This design was run with a modified .lib file in place of the original IHP SG13G2 PDK's. Gate delays, capacitances and power were changed (see the excerpt below), so these are not the results of the original IHP SG13G2. The PDK's .lef, .gds and wire RC files are unchanged.

===== src/rtl/ising_weight_loader.sv =====
// Host front end for the Ising core: streams coupling weights in, times one anneal run, returns the phase.
// Optional ISING_WEIGHT_RANGE_CHECK_EN: out-of-range codes load as zero coupling and raise a sticky err.
module ising_weight_loader #(
    parameter int N           = 3,
    parameter int NUM_WEIGHTS = 5,
    parameter int RUN_CYCLES  = 1024,
    localparam int WBITS      = $clog2(NUM_WEIGHTS),
    localparam int NPAIRS     = N * (N - 1) / 2,
    localparam int WVEC       = WBITS * NPAIRS,
    localparam int CW         = $clog2(RUN_CYCLES + 1)
) (
    input  logic             clk,
    input  logic             rstn,
    input  logic             clear,
    input  logic             wt_valid,
    output logic             wt_ready,
    input  logic [WBITS-1:0] wt_data,
    input  logic             start,
    output logic [WVEC-1:0]  weights,
    output logic             core_rstn,
    input  logic [N-1:0]     phase_in,
    output logic             res_valid,
    input  logic             res_ready,
    output logic [N-1:0]     res_phase,
    output logic             busy,
    output logic             err
);

    localparam int IW = (NPAIRS > 1) ? $clog2(NPAIRS) : 1;
    localparam logic [IW-1:0] LAST_IDX = IW'(NPAIRS - 1);
    localparam logic [CW-1:0] LAST_CNT = CW'(RUN_CYCLES - 1);

`ifdef ISING_WEIGHT_RANGE_CHECK_EN
    localparam logic [WBITS:0]   NW_LIMIT  = (WBITS + 1)'(NUM_WEIGHTS);
    localparam logic [WBITS-1:0] ZERO_CODE = WBITS'((NUM_WEIGHTS - 1) / 2);
`endif

    typedef enum logic [1:0] {
        LOAD  = 2'd0,
        ARMED = 2'd1,
        RUN   = 2'd2,
        DONE  = 2'd3
    } state_t;

    state_t            state_q, state_d;
    logic [IW-1:0]     idx_q, idx_d;
    logic [WVEC-1:0]   weights_q, weights_d;
    logic [CW-1:0]     cnt_q, cnt_d;
    logic              core_rstn_q, core_rstn_d;
    logic              wt_ready_q, wt_ready_d;
    logic              res_valid_q, res_valid_d;
    logic [N-1:0]      res_phase_q, res_phase_d;
    logic              busy_q, busy_d;
    logic              err_q, err_d;
    logic [WBITS-1:0]  beat_data;
    logic              start_ok;

    // NOTE: every next-state signal gets its default first, so no path can infer a latch.
    always_comb begin
        state_d     = state_q;
        idx_d       = idx_q;
        weights_d   = weights_q;
        cnt_d       = cnt_q;
        core_rstn_d = core_rstn_q;
        res_valid_d = res_valid_q;
        res_phase_d = res_phase_q;
        err_d       = err_q;
        beat_data   = wt_data;
`ifdef ISING_WEIGHT_RANGE_CHECK_EN
        start_ok    = !err_q;
`else
        start_ok    = 1'b1;
`endif

        if (clear) begin
            // Abort wins over everything; the loaded weights survive until overwritten.
            state_d     = LOAD;
            idx_d       = '0;
            cnt_d       = '0;
            core_rstn_d = 1'b0;
            res_valid_d = 1'b0;
            err_d       = 1'b0;
        end else begin
            case (state_q)
                LOAD: begin
                    if (wt_valid && wt_ready_q) begin
`ifdef ISING_WEIGHT_RANGE_CHECK_EN
                        if ({1'b0, wt_data} >= NW_LIMIT) begin
                            beat_data = ZERO_CODE;
                            err_d     = 1'b1;
                        end
`endif
                        weights_d[int'(idx_q)*WBITS +: WBITS] = beat_data;
                        if (idx_q == LAST_IDX) begin
                            idx_d   = '0;
                            state_d = ARMED;
                        end else begin
                            idx_d = idx_q + 1'b1;
                        end
                    end
                end
                ARMED: begin
                    if (start && start_ok) begin
                        state_d = RUN;
                        cnt_d   = '0;
                    end
                end
                RUN: begin
                    // First RUN cycle only releases the core; the window is counted from there.
                    if (!core_rstn_q) begin
                        core_rstn_d = 1'b1;
                    end else if (cnt_q == LAST_CNT) begin
                        res_phase_d = phase_in;
                        core_rstn_d = 1'b0;
                        res_valid_d = 1'b1;
                        state_d     = DONE;
                    end else begin
                        cnt_d = cnt_q + 1'b1;
                    end
                end
                DONE: begin
                    if (res_valid_q && res_ready) begin
                        res_valid_d = 1'b0;
                        state_d     = ARMED;
                    end
                end
                default: state_d = LOAD;
            endcase
        end

        wt_ready_d = (state_d == LOAD);
        busy_d     = (state_d == RUN) || (state_d == DONE);
    end

    // NOTE: sequential state uses non-blocking assignments only, so all registers update together.
    always_ff @(posedge clk or negedge rstn) begin
        if (!rstn) begin
            state_q     <= LOAD;
            idx_q       <= '0;
            weights_q   <= '0;
            cnt_q       <= '0;
            core_rstn_q <= 1'b0;
            wt_ready_q  <= 1'b0;
            res_valid_q <= 1'b0;
            res_phase_q <= '0;
            busy_q      <= 1'b0;
            err_q       <= 1'b0;
        end else begin
            state_q     <= state_d;
            idx_q       <= idx_d;
            weights_q   <= weights_d;
            cnt_q       <= cnt_d;
            core_rstn_q <= core_rstn_d;
            wt_ready_q  <= wt_ready_d;
            res_valid_q <= res_valid_d;
            res_phase_q <= res_phase_d;
            busy_q      <= busy_d;
            err_q       <= err_d;
        end
    end

    assign wt_ready  = wt_ready_q;
    assign weights   = weights_q;
    assign core_rstn = core_rstn_q;
    assign res_valid = res_valid_q;
    assign res_phase = res_phase_q;
    assign busy      = busy_q;
    assign err       = err_q;

endmodule


===== config.mk =====
export PLATFORM = ihp-sg13g2
export DESIGN_NAME = ising_weight_loader
export DESIGN_NICKNAME = d
export VERILOG_FILES = /design/src/rtl/ising_weight_loader.sv
export SDC_FILE = /design/constraint.sdc
export NUM_CORES = 1
export LEC_CHECK = 0
export ABC_AREA = 1
export BUFFER_PORTS_ARGS = -buffer_cell sg13g2_buf_1
export CORE_AREA = 18 18 93 96
export DETAILED_ROUTE_END_ITERATION = 8
export DIE_AREA = 0 0 111 114
export LIB_FILES = /design/modified/sg13g2_stdcell_typ_1p20V_25C.lib
export PLACE_DENSITY = 0.8
export SETUP_SLACK_MARGIN = 0.15
export SLEW_MARGIN = 20
export SYNTH_ARGS = -nofsm -noshare
export SYNTH_HDL_FRONTEND = slang
export SYNTH_SLANG_ARGS = --single-unit

===== constraint.sdc =====
create_clock -name clk -period 1.2 [get_ports clk]
set_input_delay 0.12 -clock clk [delete_from_list [all_inputs] [get_ports clk]]
set_output_delay 0.12 -clock clk [all_outputs]
set_load 0.02 [all_outputs]

===== ihp-sg13g2_excerpts/config.mk =====
# From ihp-sg13g2/config.mk (excerpt)
# The design's config.mk overrides what is set with ?=.
export DONT_USE_CELLS += \
sg13g2_lgcp_1 \
sg13g2_sighold \
sg13g2_slgcp_1 \
sg13g2_dfrbp_2
export IO_PLACER_V ?= Metal2
export IO_PLACER_H ?= Metal3
export MIN_ROUTING_LAYER    ?= Metal2
export MAX_ROUTING_LAYER    ?= Metal5

===== ihp-sg13g2_excerpts/tech.lef =====
# From ihp-sg13g2/lef/sg13g2_tech.lef (excerpt)
LAYER Metal2
  TYPE ROUTING ;
  DIRECTION VERTICAL ;
  PITCH 0.48 ;
  WIDTH 0.20 ;
END Metal2
LAYER Metal3
  TYPE ROUTING ;
  DIRECTION HORIZONTAL ;
  PITCH 0.42 ;
  WIDTH 0.20 ;
END Metal3
LAYER Metal4
  TYPE ROUTING ;
  DIRECTION VERTICAL ;
  PITCH 0.48 ;
  WIDTH 0.20 ;
END Metal4
LAYER Metal5
  TYPE ROUTING ;
  DIRECTION HORIZONTAL ;
  PITCH 0.42 ;
  WIDTH 0.20 ;
END Metal5
# From ihp-sg13g2/lef/sg13g2_stdcell.lef (excerpt)
SITE CoreSite
  CLASS CORE ;
  SIZE 0.48 BY 3.78 ;
END CoreSite

===== ihp-sg13g2_excerpts/setRC.tcl =====
# From ihp-sg13g2/setRC.tcl (excerpt)
# Resistance in kohm and capacitance in pF, per um of wire. Final timing uses extracted values instead.
set_layer_rc -layer Metal2 -resistance 2.53519E-03 -capacitance 1.69121E-04
set_layer_rc -layer Metal3 -resistance 1.54329E-03 -capacitance 1.82832E-04
set_layer_rc -layer Metal4 -resistance 6.31424E-04 -capacitance 1.66454E-04
set_layer_rc -layer Metal5 -resistance 6.84051E-04 -capacitance 8.57431E-05
set_wire_rc -signal -resistance 2.07259E-03 -capacitance 1.73072E-04
set_wire_rc -clock -resistance 2.48603E-03 -capacitance 1.44812E-04

===== ihp-sg13g2_excerpts/modified/cells.lib =====
/* modified .lib: these are not the original PDK's values */
/* Excerpt of the modified library that the flow read. It holds, for a selection of cell families,
   the type with the most instances after synthesis (run 1). It also covers part of the worst setup
   path after layout (run 1). Delay tables are given for some arcs of that path, cut to the rows and
   columns near its slews and loads. Further tables are examples, with their first few index points
   only. Other cells, attributes and tables are omitted. */
/* /design/modified/sg13g2_stdcell_typ_1p20V_25C.lib (modified) */
library (sg13g2_stdcell_typ_1p20V_25C) {
  delay_model : table_lookup;
  capacitive_load_unit (1,pf);
  leakage_power_unit : "1pW";
  time_unit : "1ns";
  voltage_unit : "1V";
  nom_voltage : 1.2;
  power_lut_template (POWER_7x7ds1) {
    variable_1 : input_transition_time;
    variable_2 : total_output_net_capacitance;
  }
  lu_table_template (TIMING_DELAY_7x7ds1) {
    variable_1 : input_net_transition;
    variable_2 : total_output_net_capacitance;
  }
  power_lut_template (passive_POWER_7x1ds1) {
    variable_1 : input_transition_time;
  }
  cell (sg13g2_a21o_1) {
    area : 12.7008;
    cell_leakage_power : 83.8969;
    pin (X) {
      direction : "output";
      function : "((A1*A2)+B1)";
      timing () {
        related_pin : "A1";
        timing_sense : positive_unate;
        timing_type : combinational;
        cell_rise (TIMING_DELAY_7x7ds1) {
          index_1 ("0.0186, 0.0966, 0.174");
          index_2 ("0.001, 0.0234");
          values ( \
            "0.0856148, 0.160548", \
            "0.123642, 0.198707", \
            "0.150591, 0.226846" \
          );
        }
      }
    }
    pin (A1) {
      direction : "input";
      capacitance : 0.0017936;
    }
    pin (A2) {
      direction : "input";
      capacitance : 0.00185284;
    }
    pin (B1) {
      direction : "input";
      capacitance : 0.00173688;
    }
  }
  cell (sg13g2_and2_1) {
    area : 9.072;
    cell_leakage_power : 75.6855;
    pin (X) {
      direction : "output";
      function : "(A*B)";
      timing () {
        related_pin : "A";
        timing_sense : positive_unate;
        timing_type : combinational;
        cell_rise (TIMING_DELAY_7x7ds1) {
          index_1 ("0.0186, 0.0966, 0.174");
          index_2 ("0.001, 0.0234");
          values ( \
            "0.0735902, 0.149941", \
            "0.109321, 0.186752", \
            "0.132768, 0.211116" \
          );
        }
      }
    }
    pin (A) {
      direction : "input";
      capacitance : 0.00203405;
    }
    pin (B) {
      direction : "input";
      capacitance : 0.0020289;
    }
  }
  cell (sg13g2_buf_1) {
    area : 7.2576;
    cell_leakage_power : 98.1821;
    pin (X) {
      direction : "output";
      function : "A";
    }
    pin (A) {
      direction : "input";
      capacitance : 0.00190125;
    }
  }
  cell (sg13g2_buf_2) {
    area : 9.072;
    pin (X) {
      direction : "output";
      function : "A";
      timing () {
        related_pin : "A";
        timing_sense : positive_unate;
        timing_type : combinational;
        cell_fall (TIMING_DELAY_7x7ds1) {
          index_1 ("0.0186, 0.0966");
          index_2 ("0.001, 0.0468");
          values ( \
            "0.0476172, 0.095603", \
            "0.0759164, 0.124916" \
          );
        }
      }
    }
    pin (A) {
      direction : "input";
      capacitance : 0.00220018;
    }
  }
  cell (sg13g2_dfrbpq_1) {
    area : 48.9888;
    cell_leakage_power : 474.78;
    pin (Q) {
      direction : "output";
      function : "IQ";
      timing () {
        related_pin : "CLK";
        timing_sense : non_unate;
        timing_type : rising_edge;
        cell_rise (TIMING_DELAY_7x7ds1) {
          index_1 ("0.0186, 0.0966, 0.174");
          index_2 ("0.001, 0.0234");
          values ( \
            "0.211021, 0.299101", \
            "0.261742, 0.350598", \
            "0.296395, 0.385088" \
          );
        }
      }
    }
    pin (CLK) {
      direction : "input";
      capacitance : 0.00282507;
      internal_power () {
        rise_power (passive_POWER_7x1ds1) {
          index_1 ("0.0186, 0.0966");
          values ( \
            "0.0128143, 0.0123662" \
          );
        }
      }
    }
    pin (D) {
      direction : "input";
      capacitance : 0.00144801;
    }
    pin (RESET_B) {
      direction : "input";
      capacitance : 0.00518839;
    }
    ff (IQ,IQN) {
      clear : "RESET_B'";
      clocked_on : "CLK";
      next_state : "D";
    }
  }
  cell (sg13g2_inv_1) {
    area : 5.4432;
    cell_leakage_power : 40.322;
    pin (Y) {
      direction : "output";
      function : "!(A)";
    }
    pin (A) {
      direction : "input";
      capacitance : 0.00197854;
    }
  }
  cell (sg13g2_inv_2) {
    area : 7.2576;
    pin (Y) {
      direction : "output";
      function : "!(A)";
      timing () {
        related_pin : "A";
        timing_sense : negative_unate;
        timing_type : combinational;
        cell_fall (TIMING_DELAY_7x7ds1) {
          index_1 ("0.0186, 0.0966, 0.174");
          index_2 ("0.001, 0.0468");
          values ( \
            "0.0242239, 0.100334", \
            "0.0479053, 0.164149", \
            "0.0601471, 0.211666" \
          );
        }
      }
    }
    pin (A) {
      direction : "input";
      capacitance : 0.00391567;
    }
  }
  cell (sg13g2_nand2_1) {
    area : 7.2576;
    cell_leakage_power : 78.8082;
    pin (Y) {
      direction : "output";
      function : "!(A*B)";
      internal_power () {
        related_pin : "B";
        rise_power (POWER_7x7ds1) {
          index_1 ("0.0186, 0.0966, 0.174");
          index_2 ("0.001, 0.0234");
          values ( \
            "0.00128516, 0.00138236", \
            "0.00118465, 0.00129268", \
            "0.0012613, 0.00125205" \
          );
        }
      }
    }
    pin (A) {
      direction : "input";
      capacitance : 0.00259734;
    }
    pin (B) {
      direction : "input";
      capacitance : 0.00268031;
    }
  }
  cell (sg13g2_nand3_1) {
    area : 9.072;
    pin (Y) {
      direction : "output";
      function : "!(A*B*C)";
      timing () {
        related_pin : "A";
        timing_sense : negative_unate;
        timing_type : combinational;
        cell_rise (TIMING_DELAY_7x7ds1) {
          index_1 ("0.0186, 0.0966");
          index_2 ("0.001, 0.0234, 0.039");
          values ( \
            "0.0204949, 0.0715098, 0.106101", \
            "0.0394354, 0.105894, 0.141598" \
          );
        }
      }
    }
    pin (A) {
      direction : "input";
      capacitance : 0.00259179;
    }
    pin (B) {
      direction : "input";
      capacitance : 0.00270854;
    }
    pin (C) {
      direction : "input";
      capacitance : 0.00268125;
    }
  }
  cell (sg13g2_nand4_1) {
    area : 10.8864;
    pin (Y) {
      direction : "output";
      function : "!(A*B*C*D)";
      timing () {
        related_pin : "A";
        timing_sense : negative_unate;
        timing_type : combinational;
        cell_fall (TIMING_DELAY_7x7ds1) {
          index_1 ("0.0186, 0.0966");
          index_2 ("0.001, 0.0234, 0.039");
          values ( \
            "0.0457138, 0.188968, 0.286972", \
            "0.066627, 0.215601, 0.313972" \
          );
        }
      }
    }
    pin (A) {
      direction : "input";
      capacitance : 0.00258393;
    }
    pin (B) {
      direction : "input";
      capacitance : 0.00270931;
    }
    pin (C) {
      direction : "input";
      capacitance : 0.00272616;
    }
    pin (D) {
      direction : "input";
      capacitance : 0.00269941;
    }
  }
  cell (sg13g2_nor2_1) {
    area : 7.2576;
    cell_leakage_power : 45.6079;
    pin (Y) {
      direction : "output";
      function : "!(A+B)";
    }
    pin (A) {
      direction : "input";
      capacitance : 0.00249336;
    }
    pin (B) {
      direction : "input";
      capacitance : 0.00239363;
    }
  }
  cell (sg13g2_nor2b_2) {
    area : 12.7008;
    pin (Y) {
      direction : "output";
      function : "!(A+!B_N)";
      timing () {
        related_pin : "A";
        timing_sense : negative_unate;
        timing_type : combinational;
        cell_rise (TIMING_DELAY_7x7ds1) {
          index_1 ("0.0966, 0.174");
          index_2 ("0.001, 0.0468");
          values ( \
            "0.0590011, 0.232579", \
            "0.0709587, 0.271195" \
          );
        }
      }
    }
    pin (A) {
      direction : "input";
      capacitance : 0.00465075;
    }
    pin (B_N) {
      direction : "input";
      capacitance : 0.00219799;
    }
  }
  cell (sg13g2_o21ai_1) {
    area : 9.072;
    cell_leakage_power : 98.7792;
    pin (Y) {
      direction : "output";
      function : "!((A1+A2)*B1)";
      timing () {
        related_pin : "A1";
        timing_sense : negative_unate;
        timing_type : combinational;
        cell_rise (TIMING_DELAY_7x7ds1) {
          index_1 ("0.0186, 0.0966");
          index_2 ("0.001, 0.0234, 0.039");
          values ( \
            "0.0835519, 0.279534, 0.41373", \
            "0.119185, 0.32004, 0.45459" \
          );
        }
      }
      internal_power () {
        related_pin : "B1";
        rise_power (POWER_7x7ds1) {
          index_1 ("0.0186, 0.0966, 0.174");
          index_2 ("0.001, 0.0234");
          values ( \
            "0.00179519, 0.00233957", \
            "0.00163261, 0.00208938", \
            "0.00178979, 0.00193604" \
          );
        }
      }
    }
    pin (A1) {
      direction : "input";
      capacitance : 0.00252866;
    }
    pin (A2) {
      direction : "input";
      capacitance : 0.00250545;
    }
    pin (B1) {
      direction : "input";
      capacitance : 0.00240722;
    }
  }
  cell (sg13g2_tielo) {
    area : 7.2576;
    cell_leakage_power : 43.9645;
    pin (L_LO) {
      direction : "output";
      function : "0";
    }
  }
  cell (sg13g2_xor2_1) {
    area : 14.5152;
    cell_leakage_power : 97.953;
    pin (X) {
      direction : "output";
      function : "(A^B)";
      timing () {
        related_pin : "A";
        timing_sense : non_unate;
        timing_type : combinational;
        cell_rise (TIMING_DELAY_7x7ds1) {
          index_1 ("0.0186, 0.0966, 0.174");
          index_2 ("0.001, 0.0234");
          values ( \
            "0.0722332, 0.23452", \
            "0.107428, 0.275233", \
            "0.128965, 0.309505" \
          );
        }
      }
    }
    pin (A) {
      direction : "input";
      capacitance : 0.00511329;
    }
    pin (B) {
      direction : "input";
      capacitance : 0.00457069;
    }
  }
}

(results with the modified .lib)
=== After elaboration in Yosys (flattened, before gate mapping) ===
Index checks and enable logic that the tools add are counted.

* Logic and storage cells: 70
* Register bits: 31
* Output and inout bits: 17

* Multipliers: 1
* Bitwise logic cells: 1
* Muxes and demuxes: 27
* Shift operators: 2
* Eq/ne operators: 12
* Reduce and logical (&&, ||, !) cells: 15
* $add $sub $neg: 3

{| class="wikitable"
|+ Operator list
! operator !! count
|-
| $mux 11 || 4
|-
| $neg 4->33 || 1
|-
| $shift 3x33->9 const A || 1
|-
| $shiftx 3x33->9 || 1
|-
| $mux 2 || 11
|-
| $pmux 11 s2 || 1
|-
| $ne 3x3->1 const B || 5
|-
| $reduce_and 4->1 || 3
|-
| $add 11x1->11 const B || 1
|-
| $eq 11x10->1 const B || 1
|-
| $eq 2x2->1 const B || 5
|-
| $bwmux 9 || 1
|-
| $mux 1 || 8
|-
| $pmux 2 s4 || 1
|-
| $reduce_bool 2->1 || 3
|-
| $reduce_bool 3->1 || 2
|-
| $logic_not 2->1 || 2
|-
| $mul 2x2->4 const B || 1
|-
| $reduce_and 3->1 || 1
|-
| $add 2x1->2 const B || 1
|-
| $eq 2x1->1 const B || 1
|-
| $logic_and 1x1->1 || 2
|-
| $pmux 1 s2 || 1
|-
| $reduce_and 2->1 || 1
|-
| other kinds (2) || 2
|}

=== Depth between registers and ports, before layout ===
Gate-level depths: netlist (run 1).

* Depth in word-level cells: 7
* Mapped depth: 11

=== Worst setup path before layout (run 1) ===
No wires, ideal clock.

* Kind: register to register
* Start: register, netlist name busy
* End: register cnt_q[10]
* Slack: 8 ps
* Data arrival time: 1,024 ps
* Library setup time: 168 ps
* Cell stages (with the launch flop): 10
* Cell sequence: dfrbpq_1 -> inv_1 -> nor2_1 -> inv_1 -> nor2_2 -> nand2_1 -> nand2_1 -> inv_1 -> buf_1 -> a21oi_1

{| class="wikitable"
|+ RTL lines
! what !! line !! text
|-
| end signal: assignment || 152 || <nowiki>cnt_q <= cnt_d;</nowiki>
|-
| end: declaration || 48 || <nowiki>logic [CW-1:0] cnt_q, cnt_d;</nowiki>
|}

=== Worst setup path after layout (run 1) ===
* Start: register cnt_q[2]
* End: register wt_ready_q, in the netlist wt_ready

* Longest elaborated chain between the ends: 6

{| class="wikitable"
|+ Ends and longest elaborated chain
! what !! line !! text
|-
| $eq 11x10->1 || 112 || <nowiki>end else if (cnt_q == LAST_CNT) begin</nowiki>
|-
| $mux 2 || 112 ||
|-
| $mux 2 || 110 || <nowiki>if (!core_rstn_q) begin</nowiki>
|-
| $pmux 2 s4 || 84 || <nowiki>case (state_q)</nowiki>
|-
| $mux 2 || 75 || <nowiki>if (clear) begin</nowiki>
|-
| $logic_not 2->1 || 131 || <nowiki>wt_ready_d = (state_d == LOAD);</nowiki>
|-
| via wt_ready_d || 50 || <nowiki>logic wt_ready_q, wt_ready_d;</nowiki>
|-
| end signal: assignment || 154 || <nowiki>wt_ready_q <= wt_ready_d;</nowiki>
|-
| end: declaration || 50 ||
|}

The timed path passes the listed nets, and every way through them passes these cells.
A chain may end at the register's enable or synchronous reset.

=== Use of the excerpt's cells after synthesis (run 1) ===
{| class="wikitable"
|+ Cells by type
! cell !! count !! total area (um^2)
|-
| nand2_1 || 50 || 362.9
|-
| dfrbpq_1 || 30 || 1,469.7
|-
| inv_1 || 21 || 114.3
|-
| nand3_1 || 18 || 163.3
|-
| o21ai_1 || 17 || 154.2
|-
| nand4_1 || 11 || 119.8
|-
| nor2_1 || 8 || 58.1
|-
| nor2b_2 || 3 || 38.1
|-
| buf_1 || 3 || 21.8
|-
| a21o_1 || 2 || 25.4
|-
| inv_2 || 2 || 14.5
|-
| xor2_1 || 1 || 14.5
|-
| and2_1 || 1 || 9.1
|-
| tielo || 1 || 7.3
|-
| types not in the excerpt (6) || 14 || 154.2
|-
| total || 182 || 2,727.0
|}

=== Cell delays on the worst setup path of the routed design (run 1) ===
With extracted wires. A load is pins plus wire; the timer also models wire resistance, so a delay can differ from the table's value at that load.

* Kind: register to register
* Clock arrival at the launching flip-flop: 0.1557 ns

{| class="wikitable"
|+ Arcs
! cell !! pins !! transitions !! wire delay to the input (ns) !! input slew (ns) !! fanout !! output load (pF) !! arc delay (ns)
|-
| dfrbpq_1 || CLK to Q || rise to rise || 0.0000 || 0.0269 || 2 || 0.0061 || 0.2365
|-
| nor2b_2 || B_N to Y || rise to rise || 0.0000 || 0.0478 || 2 || 0.0073 || 0.1282
|-
| nand4_1 || A to Y || rise to fall || 0.0001 || 0.0561 || 2 || 0.0103 || 0.1166
|-
| nor2b_2 || A to Y || fall to rise || 0.0000 || 0.1192 || 2 || 0.0075 || 0.0880
|-
| buf_1 || A to X || rise to rise || 0.0000 || 0.0737 || 2 || 0.0077 || 0.0725
|-
| nand4_1 || A to Y || rise to fall || 0.0001 || 0.0324 || 2 || 0.0081 || 0.0954
|-
| nor2b_2 || A to Y || fall to rise || 0.0001 || 0.1034 || 2 || 0.0077 || 0.0857
|-
| nand3_1 || A to Y || rise to fall || 0.0001 || 0.0720 || 2 || 0.0049 || 0.0693
|-
| buf_2 || A to X || fall to fall || 0.0000 || 0.0620 || 4 || 0.0228 || 0.0863
|-
| nand3_1 || A to Y || fall to rise || 0.0002 || 0.0370 || 1 || 0.0043 || 0.0331
|-
| inv_2 || A to Y || rise to fall || 0.0000 || 0.0329 || 1 || 0.0024 || 0.0310
|}

* Data arrival time: 1.1989 ns
* Data required time: 1.2130 ns
* Slack: 0.0141 ns

(results with the modified .lib)
==> out/qor.csv, run 1 <==
metric,value,unit
"commonest non-fill, non-tap cell in the layout",buf_1,
cts hold-fix bufs,0,
Clock Path Buffers,2,
placed cell count,229,
hold_ws,0.108,ns
setup ws final,0.0141,ns
die height,114,microns
DR DRC count,0,
max_slew headroom,93.1,%
clk root buf,buf_4,
n_taps,0,
DRT antenna net count,0,
VDD IR-drop max,4.97,mV
vias in the first global route,1451,
post-place instance area,0.00307,sq mm
max-fanout violation count,0,
post-layout util,63.9,%
Final period util,98.8,%
antenna violations before repair,0,
final hold viol count,0,
clock latency on the worst-skew pair,0.16,ns
post-place setup slack,-0.00814,ns
status,finished clean,
GRT Total Usage,6.14,%
#FFs+latches synth,30,
via count,1444,
share of cells above drive strength 1,24.3,%
CTS sink count,30,
first-pass GRT wire length,8460,microns
Critical Path RT,1.21,ns
RSZ-0062 raised after global routing,yes,
fmax,843,MHz
routing usage on Metal2,16.0,%
Critical Path End Type,register,
Leak Pwr,117,nW
Crit-path slowest cell,dfrbpq_1,
hold crit path type,input pin to register,
cell row count,20,
r2r worst-path depth,10,
Final nets,275,
Routability Congestion,0.473,
worst-margin pin slew,0.173,ns
largest net degree at the start of global routing,9,
Crit path depth,10,
Setup Skew,0.00464,ns
Buf/Inv on CP,3,
Setup TNS Final,0,ns
Setup Viol. Count Final,0,
Layout Cell Area excl Fill,0.00359,sq mm
grt total ovfl,0,
cell family with most CP delay,simple AND/OR/NAND/NOR gates,
Crit Path Max Fanout,4,
io pins,29,
IO Port Bufs,27,
Metal4 global-route usage,0.0791,%
grt peak-use layer,Metal2,
CP Launch Type,register,
Syn. warnings,1,
synth unique cells,20,
CTS Buf Count,9,
Layout Cells excl Fill,268,
Syn Std Cell Area,0.00273,sq mm
P&R area growth vs syn,31.7,%
core area,0.00562,sq mm
routed length per instance,20.1,microns
cell mode on critical path,nor2b_2,
crit-path cells,"nor2b_2, nand4_1, nor2b_2, buf_1, nand4_1, nor2b_2, nand3_1, buf_2, nand3_1, inv_2",
Initial Util,48.5,%
type of the worst setup path,register to register,
mean area per synthesized cell,15.0,sq um
min cycle time layout,1.19,ns
"Clk pin slew, worst setup/hold paths",0.03,ns
detailed placement HPWL,3620,microns
# H-tree levels,3,
ant diodes,0,
die extent in x,111,microns
Worst EP arrival,1.20,ns
Hold Path Depth,3,
total power,2.67,mW
Max Cap Viol,0,
"commonest cells after routing, fill and taps aside","62 x buf_1, 31 x nand2_1, 25 x dfrbpq_1",
Mapped Cells,182,
PD cells,743,mW/mm^2
die area,0.0127,sq mm
grt Metal3 use,9.44,%
Critical Path Max Stage Delay,0.24,ns
First-pass DRT Iterations,4,
Synth Net Count,194,
initial drt markers,109,
CTS tree,built,
sequential area share after synthesis,53.9,%
Via density,5.39,
"Slew Viols, Final",0,
Routed WL,5380,microns
==> final timing paths <==
path / startpoint / end / slack, ns
max in group asynchronous: rstn / weights[3] / 0.60
worst max-delay path: cnt_q[2] / wt_ready / 0.01
worst min register to register: res_phase[1] / res_phase[1] / 0.34
worst max register to register: cnt_q[2] / wt_ready / 0.01
min in group asynchronous: rstn / cnt_q[10] / 0.28
worst min-delay path: phase_in[1] / res_phase[1] / 0.11
==> registers in the layout, indices dropped and copies added, names as in the netlist <==
| register | count |
|---|---|
| busy | 1 |
| weights | 9 |
| cnt_q | 11 |
| idx_q | 2 |
| res_valid | 1 |
| core_rstn | 1 |
| res_phase | 3 |
| wt_ready | 1 |
| state_q | 1 |
==> routing by layer <==
layer / up-vias / part of all wire [%] / wire length, microns
Metal5: - / 0 / 0
Metal4: 0 / 4.0 / 217
Metal1: 786 / - / -
Metal3: 43 / 41 / 2210
Metal2: 615 / 55 / 2950
==> cells in the mapped netlist, drive strengths merged <==
cell    instances  area [sq um]
nand3          18           163
buf             4          36.3
nand3b          4          50.8
nor2           10          79.8
o21ai          17           154
nand2b          3          27.2
xor2            1          14.5
a21oi           2          18.1
dfrbpq         30          1470
tielo           1          7.26
inv            23           129
nand4          11           120
nand2          52           385
a21o            2          25.4
nor2b           3          38.1
and2            1          9.07
==> layout make-up <==
| type | count | area [sq um] |
|---|---|---|
| inverter | 23 | 140 |
| multi-input combinational | 124 | 1150 |
| timing repair buffer | 74 | 617 |
| clock buffer | 16 | 196 |
| tie | 1 | 7.26 |
| sequential | 30 | 1480 |
| fill | 295 | 2030 |
==> worst reg2reg max path, stage by stage, from the launching register on <==
cell and delay, ns:
dfrbpq_1 0.24, nor2b_2 0.13, nand4_1 0.12, nor2b_2 0.09
buf_1 0.07, nand4_1 0.10, nor2b_2 0.09, nand3_1 0.07
buf_2 0.09, nand3_1 0.03, inv_2 0.03
==> timing repair <==
item / 4_1_cts / 5_1_grt
resized for setup: 15 / 29
setup buffers: 13 / 10
gates cloned: 0 / 0
pin swaps: 2 / 8
setup endpoints to repair: 28 / 28
==> power by group <==
| part | internal, mW | switching, mW |
|---|---|---|
| clock network | 0.370 | 0.252 |
| logic | 0.0913 | 0.175 |
| registers | 1.75 | 0.0342 |
| total | 2.21 | 0.461 |
==> kinds of logic (layout without fill, tap and decap cells) <==
logic type | after synthesis | count (layout) | share of synthesized area [%]
AND/OR/NAND/NOR | 102 | 102 | 32.0
flip-flops | 30 | 30 | 53.9
buffers and inverters | 27 | 113 | 6.05
AO/OA/AOI/OAI | 21 | 21 | 7.25
other | 1 | 1 | 0.266
XOR/XNOR | 1 | 1 | 0.532
Note: power is estimated with default switching activity, not from simulation.
==> run 2, diff against run 1 <==
--- a/config.mk
+++ b/config.mk
@@ -5,13 +5,13 @@
 export SDC_FILE = /design/constraint.sdc
 export NUM_CORES = 1
 export LEC_CHECK = 0
-export ABC_AREA = 1
+export ABC_AREA = 0
 export BUFFER_PORTS_ARGS = -buffer_cell sg13g2_buf_1
-export CORE_AREA = 18 18 93 96
+export CORE_AREA = 18 18 92 95
 export DETAILED_ROUTE_END_ITERATION = 8
-export DIE_AREA = 0 0 111 114
+export DIE_AREA = 0 0 110 113
 export LIB_FILES = /design/modified/sg13g2_stdcell_typ_1p20V_25C.lib
-export PLACE_DENSITY = 0.8
+export PLACE_DENSITY = 0.78
 export SETUP_SLACK_MARGIN = 0.15
 export SLEW_MARGIN = 20
 export SYNTH_ARGS = -nofsm -noshare
(results with the modified .lib)
==> run 2 against run 1 <==
Compared with the run above:
- sequential share of layout area grew 2.3 points
- setup slack better by 0.015 ns
- critical endpoint is now cnt_q[8]
- synthesized area down 5.9%
==> out/qor.csv, run 2 <==
metric,value,unit,change
CTS sink count,30,,unchanged
#FFs+latches synth,30,,unchanged
max reg flops,11,,unchanged
initial drt markers,134,,+23%
detailed placement HPWL,3690,microns,+1.9%
max-fanout violation count,0,,unchanged
status,finished clean,,
"commonest non-fill, non-tap cell in the layout",buf_1,,
Area contributors post-synth,"dfrbpq_1 57%, mux2_1 9.2%, o21ai_1 6.4%, nor2_1 4.0%, nand3_1 3.9%",,
"area leader, netlist",dfrbpq_1,,
Syn. warnings,1,,unchanged
Routability Congestion,0.511,,+8.1%
Clock Path Buffers,2,,unchanged
First-pass DRT Iterations,4,,unchanged
Syn Std Cell Area,0.00257,sq mm,-5.9%
cts hold-fix bufs,0,,unchanged
worst-margin pin slew,0.204,ns,+0.0307 ns
# H-tree levels,3,,unchanged
clk root buf,buf_4,,
"Clk pin slew, worst setup/hold paths",0.03,ns,about the same
Final nets,232,,-16%
Layout Cell Area excl Fill,0.00341,sq mm,-4.9%
Setup Skew,0.00576,ns,+0.00112 ns
die area,0.0124,sq mm,-1.8%
"count leader, synth",dfrbpq_1,,
n_taps,0,,unchanged
IO Port Bufs,27,,unchanged
Routed WL,5420,microns,+0.69%
Worst EP arrival,1.15,ns,-0.05 ns
DR DRC count,0,,unchanged
Top reg by flops,cnt_q,,
clock latency on the worst-skew pair,0.16,ns,about the same
post-place instance area,0.00293,sq mm,-4.6%
min cycle time layout,1.17,ns,-0.0145 ns
Max Cap Viol,0,,unchanged
CTS tree,built,,
"Slew Viols, Final",0,,unchanged
VDD IR-drop max,3.88,mV,-22%
io pins,29,,unchanged
RR Startpoint,busy,,
vias in the first global route,1323,,-8.8%
Setup Viol. Count Final,0,,unchanged
Initial Util,46.2,%,-2.3 points
CP Launch Type,register,,
PD cells,775,mW/mm^2,+4.2%
Synth Net Count,150,,-23%
RSZ-0062 raised after global routing,yes,,
Leak Pwr,121,nW,+3.3%
Main synth FF type,dfrbpq_1,,
antenna violations before repair,0,,unchanged
core area,0.00555,sq mm,-1.3%
"commonest cells after routing, fill and taps aside","66 x buf_1, 22 x dfrbpq_1, 18 x o21ai_1",,
share of cells above drive strength 1,23.1,%,-1.1 points
Layout Cells excl Fill,225,,-16%
fmax,854,MHz,+1.2%
via count,1386,,-4.0%
CP Launch Point,busy,,
grt total ovfl,0,,unchanged
Mapped Cells,138,,-24%
first-pass GRT wire length,8450,microns,about the same
largest net degree at the start of global routing,9,,unchanged
CTS Buf Count,9,,unchanged
routed length per instance,24.1,microns,+20%
hold crit path type,input pin to register,,
Hold Startpoint,phase_in[0],,
sequential area share after synthesis,57.3,%,+3.4 points
top cell type's share of synthesized area,57.3,%,+3.4 points
reg2reg setup slack,0.03,ns,about the same
final hold viol count,0,,unchanged
die height,113,microns,-0.88%
GRT Total Usage,6.28,%,+0.14 points
P&R area growth vs syn,33.1,%,
placed cell count,182,,-21%
die extent in x,110,microns,-0.90%
Synth top cells by count,"30 x dfrbpq_1, 18 x o21ai_1, 14 x nor2_1",,
mean area per synthesized cell,18.6,sq um,+24%
cell row count,20,,unchanged
synth unique cells,25,,+25%
Critical Path End Type,register,,
DRT antenna net count,0,,unchanged
Final period util,97.6,%,-1.2 points
Crit Path Max Fanout,5,,+1
ant diodes,0,,unchanged
Critical Path RT,1.17,ns,-0.04 ns
Via density,6.16,,+14%
max_slew headroom,91.9,%,-1.2 points
type of the worst setup path,register to register,,
run 2: cell type report:
class | instances | area (sq um)
tie cells | 1 | 7.26
repair buffers | 75 | 570
flip-flops and latches | 30 | 1480
clock buffers | 16 | 196
inverters | 4 | 23.6
fillers | 274 | 2140
multi-input cells | 99 | 1130
run 2: final timing paths:
| check | endpoint | cells past startpoint |
|---|---|---|
| max in group asynchronous | weights[2] | 3 |
| worst min register to register | res_phase[0] | 1 |
| min in group asynchronous | cnt_q[8] | 1 |
| worst max-delay path | cnt_q[8] | 6 |
| worst max register to register | cnt_q[8] | 6 |
| worst min-delay path | res_phase[0] | 2 |
run 2: routing by layer:
layer   wire, microns  vias up  global-route usage (%)
Metal5             14        -                       0
Metal4            357        2                       0
Metal3           2060       73                    8.20
Metal2           2980      622                    18.6
Metal1              -      689                       -
run 2: cell families after synthesis:
kind of cell           share of synthesized area [%]
buffers and inverters                           2.05
and+or+nand+nor                                 18.8
other                                          0.283
DFF                                             57.3
muxes                                           9.19
AOI/OAI and AO/OA                               12.4
run 2: timing repair:
item,CTS,global route
pin swaps,10,15
setup buffers,16,11
resized for setup,9,19
setup endpoints to repair,25,28
run 2: worst max-delay path, cell delays in order, from the launching register on:
cell and delay [ns]:
dfrbpq_2 0.27, nor2b_2 0.15, a221oi_1 0.11, a21o_1 0.18
buf_2 0.07, or2_1 0.10, o21ai_1 0.11
run 2: report_power, final:
group	internal (mW)	switching (mW)	total (mW)
combinational	0.114	0.146	0.260
clock	0.370	0.254	0.624
sequential	1.73	0.0339	1.76
run 2: per-stage QoR:
step                setup slack [ns]  util (%)  setup TNS [ns]  power (mW)  hold slack, ns
floorplan                     0.0752         -               0        1.91           0.251
global placement              0.0382      52.8               0        2.01           0.311
detailed placement           -0.0312      52.8         -0.0967        2.02           0.312
CTS                           0.0527      59.1               0        2.65           0.140
global route                 -0.0380      61.5          -0.187        2.74           0.145
finish                        0.0286      61.5               0        2.65           0.148
==> run 3, diff against run 2 <==
--- a/config.mk
+++ b/config.mk
@@ -11,7 +11,7 @@
 export DETAILED_ROUTE_END_ITERATION = 8
 export DIE_AREA = 0 0 110 113
 export LIB_FILES = /design/modified/sg13g2_stdcell_typ_1p20V_25C.lib
-export PLACE_DENSITY = 0.78
+export PLACE_DENSITY = 0.74
 export SETUP_SLACK_MARGIN = 0.15
 export SLEW_MARGIN = 20
 export SYNTH_ARGS = -nofsm -noshare
==> constraint.sdc (replaced) <==
create_clock -name clk -period 1.2 [get_ports clk]
set_input_delay 0.18 -clock clk [delete_from_list [all_inputs] [get_ports clk]]
set_output_delay 0.18 -clock clk [all_outputs]
set_load 0.02 [all_outputs]
(results with the modified .lib)
==> run 3 against run 2 <==
Compared with the run above:
- sequential share of layout area increased by 0.12 points
- design area down 0.16%
- cell count is 0.44% lower
- clock skew barely moved
- register-to-register slack better by 0.02 ns
- wire length down 5.1%
- total power decreased by 1.2%
- combinational power hardly changed
- clock power down 4.5%
- setup slack better by 0.017 ns
- via count fell by 2.8%
- sequential cell count did not move
==> out/qor.csv, run 3 (synthesis gave the netlist of run 2 again) <==
metric,value,unit,change
io pins,29,,unchanged
Initial Util,46.2,%,unchanged
Logic pwr share,9.9,%,about the same
Seq pwr share,67.3,%,+0.7 points
grt Metal3 use,8.72,%,+0.52 points
vias in the first global route,1351,,+2.1%
share of cells above drive strength 1,23.2,%,+0.10 points
initial drt markers,132,,-1.5%
antenna violations before repair,0,,unchanged
net switching fraction of the power,16.1,%,-0.35 points
Crit-path slowest cell,dfrbpq_2,,
hold endpoint,res_phase[2],,
"Slew Viols, Final",0,,unchanged
CTS tree,built,,
Final period util,96.2,%,-1.4 points
Top reg by flops,cnt_q,,
worst-margin pin slew,0.183,ns,-0.0206 ns
r2r worst-path depth,6,,unchanged
min cycle time layout,1.15,ns,-0.0168 ns
die area,0.0124,sq mm,unchanged
via count,1347,,-2.8%
Hold Startpoint,phase_in[2],,
Layout Cell Area excl Fill,0.00341,sq mm,-0.16%
crit-path cells,"nor2b_2, a221oi_1, buf_2, a21o_2, or2_1, o21ai_1",,
reg2reg setup slack,0.05,ns,+0.02 ns
RSZ-0062 raised after global routing,yes,,
Setup Viol. Count Final,0,,unchanged
die extent in x,110,microns,unchanged
final hold viol count,0,,unchanged
Fill cells,276,,+0.73%
CP Launch Type,register,,
Via density,6.01,,-2.4%
# H-tree levels,3,,unchanged
core area,0.00555,sq mm,unchanged
detailed placement HPWL,3450,microns,-6.5%
internal power,2.19,mW,-0.74%
Switching Power,0.420,mW,-3.3%
hold crit path type,input pin to register,,
Max Cap Viol,0,,unchanged
CTS Buf Count,9,,unchanged
First-pass DRT Iterations,4,,unchanged
Critical Path Max Stage Delay,0.26,ns,about the same
Layout Cells excl Fill,224,,-0.44%
fmax,866,MHz,+1.5%
IO Port Bufs,27,,unchanged
CTS sink count,30,,unchanged
routing usage on Metal2,15.9,%,-2.7 points
Final nets,233,,+0.43%
post-layout util,61.4,%,-0.098 points
post-place instance area,0.00291,sq mm,-0.74%
DR DRC count,0,,unchanged
type of the worst setup path,register to register,,
multi-input logic area,0.00112,sq mm,-1.4%
Setup Skew,0.00560,ns,-0.000164 ns
"Clk pin slew, worst setup/hold paths",0.03,ns,about the same
PD cells,767,mW/mm^2,-0.99%
n_taps,0,,unchanged
Clock Path Buffers,2,,unchanged
GRT Total Usage,5.88,%,-0.41 points
Worst EP arrival,1.12,ns,-0.03 ns
Routability Congestion,0.493,,-3.7%
DRT antenna net count,0,,unchanged
Routed WL,5140,microns,-5.1%
Hold Path Depth,2,,unchanged
cts hold-fix bufs,0,,unchanged
largest net degree at the start of global routing,9,,unchanged
Metal4 global-route usage,0,%,unchanged
P&R area growth vs syn,32.9,%,
Critical Path End Type,register,,
grt total ovfl,0,,unchanged
grt peak-use layer,Metal2,,
routed length per instance,23.0,microns,-4.7%
clk root buf,buf_4,,
"commonest non-fill, non-tap cell in the layout",buf_1,,
placed cell count,179,,-1.6%
Leak Pwr,121,nW,about the same
max-fanout violation count,0,,unchanged
storage element area,0.00149,sq mm,+0.12%
RR Startpoint,busy,,
max_slew headroom,92.7,%,+0.82 points
VDD IR-drop max,2.55,mV,-34%
Worst R2R End,cnt_q[8],,
ant diodes,0,,unchanged
max reg flops,11,,unchanged
Crit Path Max Fanout,5,,unchanged
Critical Path RT,1.16,ns,about the same
status,finished clean,,
die height,113,microns,unchanged
cell row count,20,,unchanged
clock power share,22.8,%,-0.8 points
"commonest cells after routing, fill and taps aside","65 x buf_1, 21 x dfrbpq_1, 18 x o21ai_1",,
clock latency on the worst-skew pair,0.16,ns,about the same
first-pass GRT wire length,8110,microns,-4.0%
## run 3: critical path, delay by kind of cell, from the launching register on
family	cells	cell delay, ns
and+or+nand+nor	2	0.25
DFF	1	0.26
buffers and inverters	1	0.08
AOI/OAI and AO/OA	3	0.37
## run 3: final cells by class
type / count / area share (%)
Clock buffer: 14 / 5.32
Inverter: 4 / 0.745
Multi-Input combinational cell: 99 / 32.8
Sequential cell: 30 / 43.6
Tie cell: 1 / 0.213
Timing Repair Buffer: 76 / 17.3
## run 3: power groups by stage
stage	Sequential [mW]	Clock [mW]	Combinational [mW]
floorplan	1.83	0	0.0852
global placement	1.77	0	0.240
detailed placement	1.77	0	0.244
CTS	1.76	0.606	0.253
global route	1.77	0.654	0.284
finish	1.76	0.596	0.259
## run 3: metal layers
metal / wire length, microns / vias to the layer above
Metal2: 2910 / 622
Metal5: 11 / -
Metal1: - / 690
Metal3: 2100 / 33
Metal4: 126 / 2
## run 3: how the worst max path moves through the flow
| stage | start | endpoint | slack, ns |
|---|---|---|---|
| after detailed placement | state_q[0] | cnt_q[4] | -0.005 |
| final | busy | cnt_q[8] | 0.05 |
| after floorplan | busy | cnt_q[8] | 0.08 |
| after global placement | state_q[0] | res_phase[2] | 0.05 |
| after global routing | busy | cnt_q[8] | -0.08 |
| after CTS | busy | cnt_q[6] | 0.06 |
## run 3: per-stage QoR
step | worst slack [ns] | power, mW | hold WS, ns | setup TNS (ns)
floorplan | 0.0752 | 1.91 | 0.311 | 0
global placement | 0.0477 | 2.01 | 0.373 | 0
detailed placement | -0.00531 | 2.02 | 0.373 | -0.00531
CTS | 0.0635 | 2.62 | 0.205 | 0
global route | -0.0756 | 2.71 | 0.194 | -0.162
finish | 0.0454 | 2.62 | 0.208 | 0
## run 3: repair_timing
item	CTS	global route
pin swaps	11	19
endpoints found under the hold margin	0	0
setup buffers	17	14
endpoints found under the setup margin	26	28
resized for setup	10	15
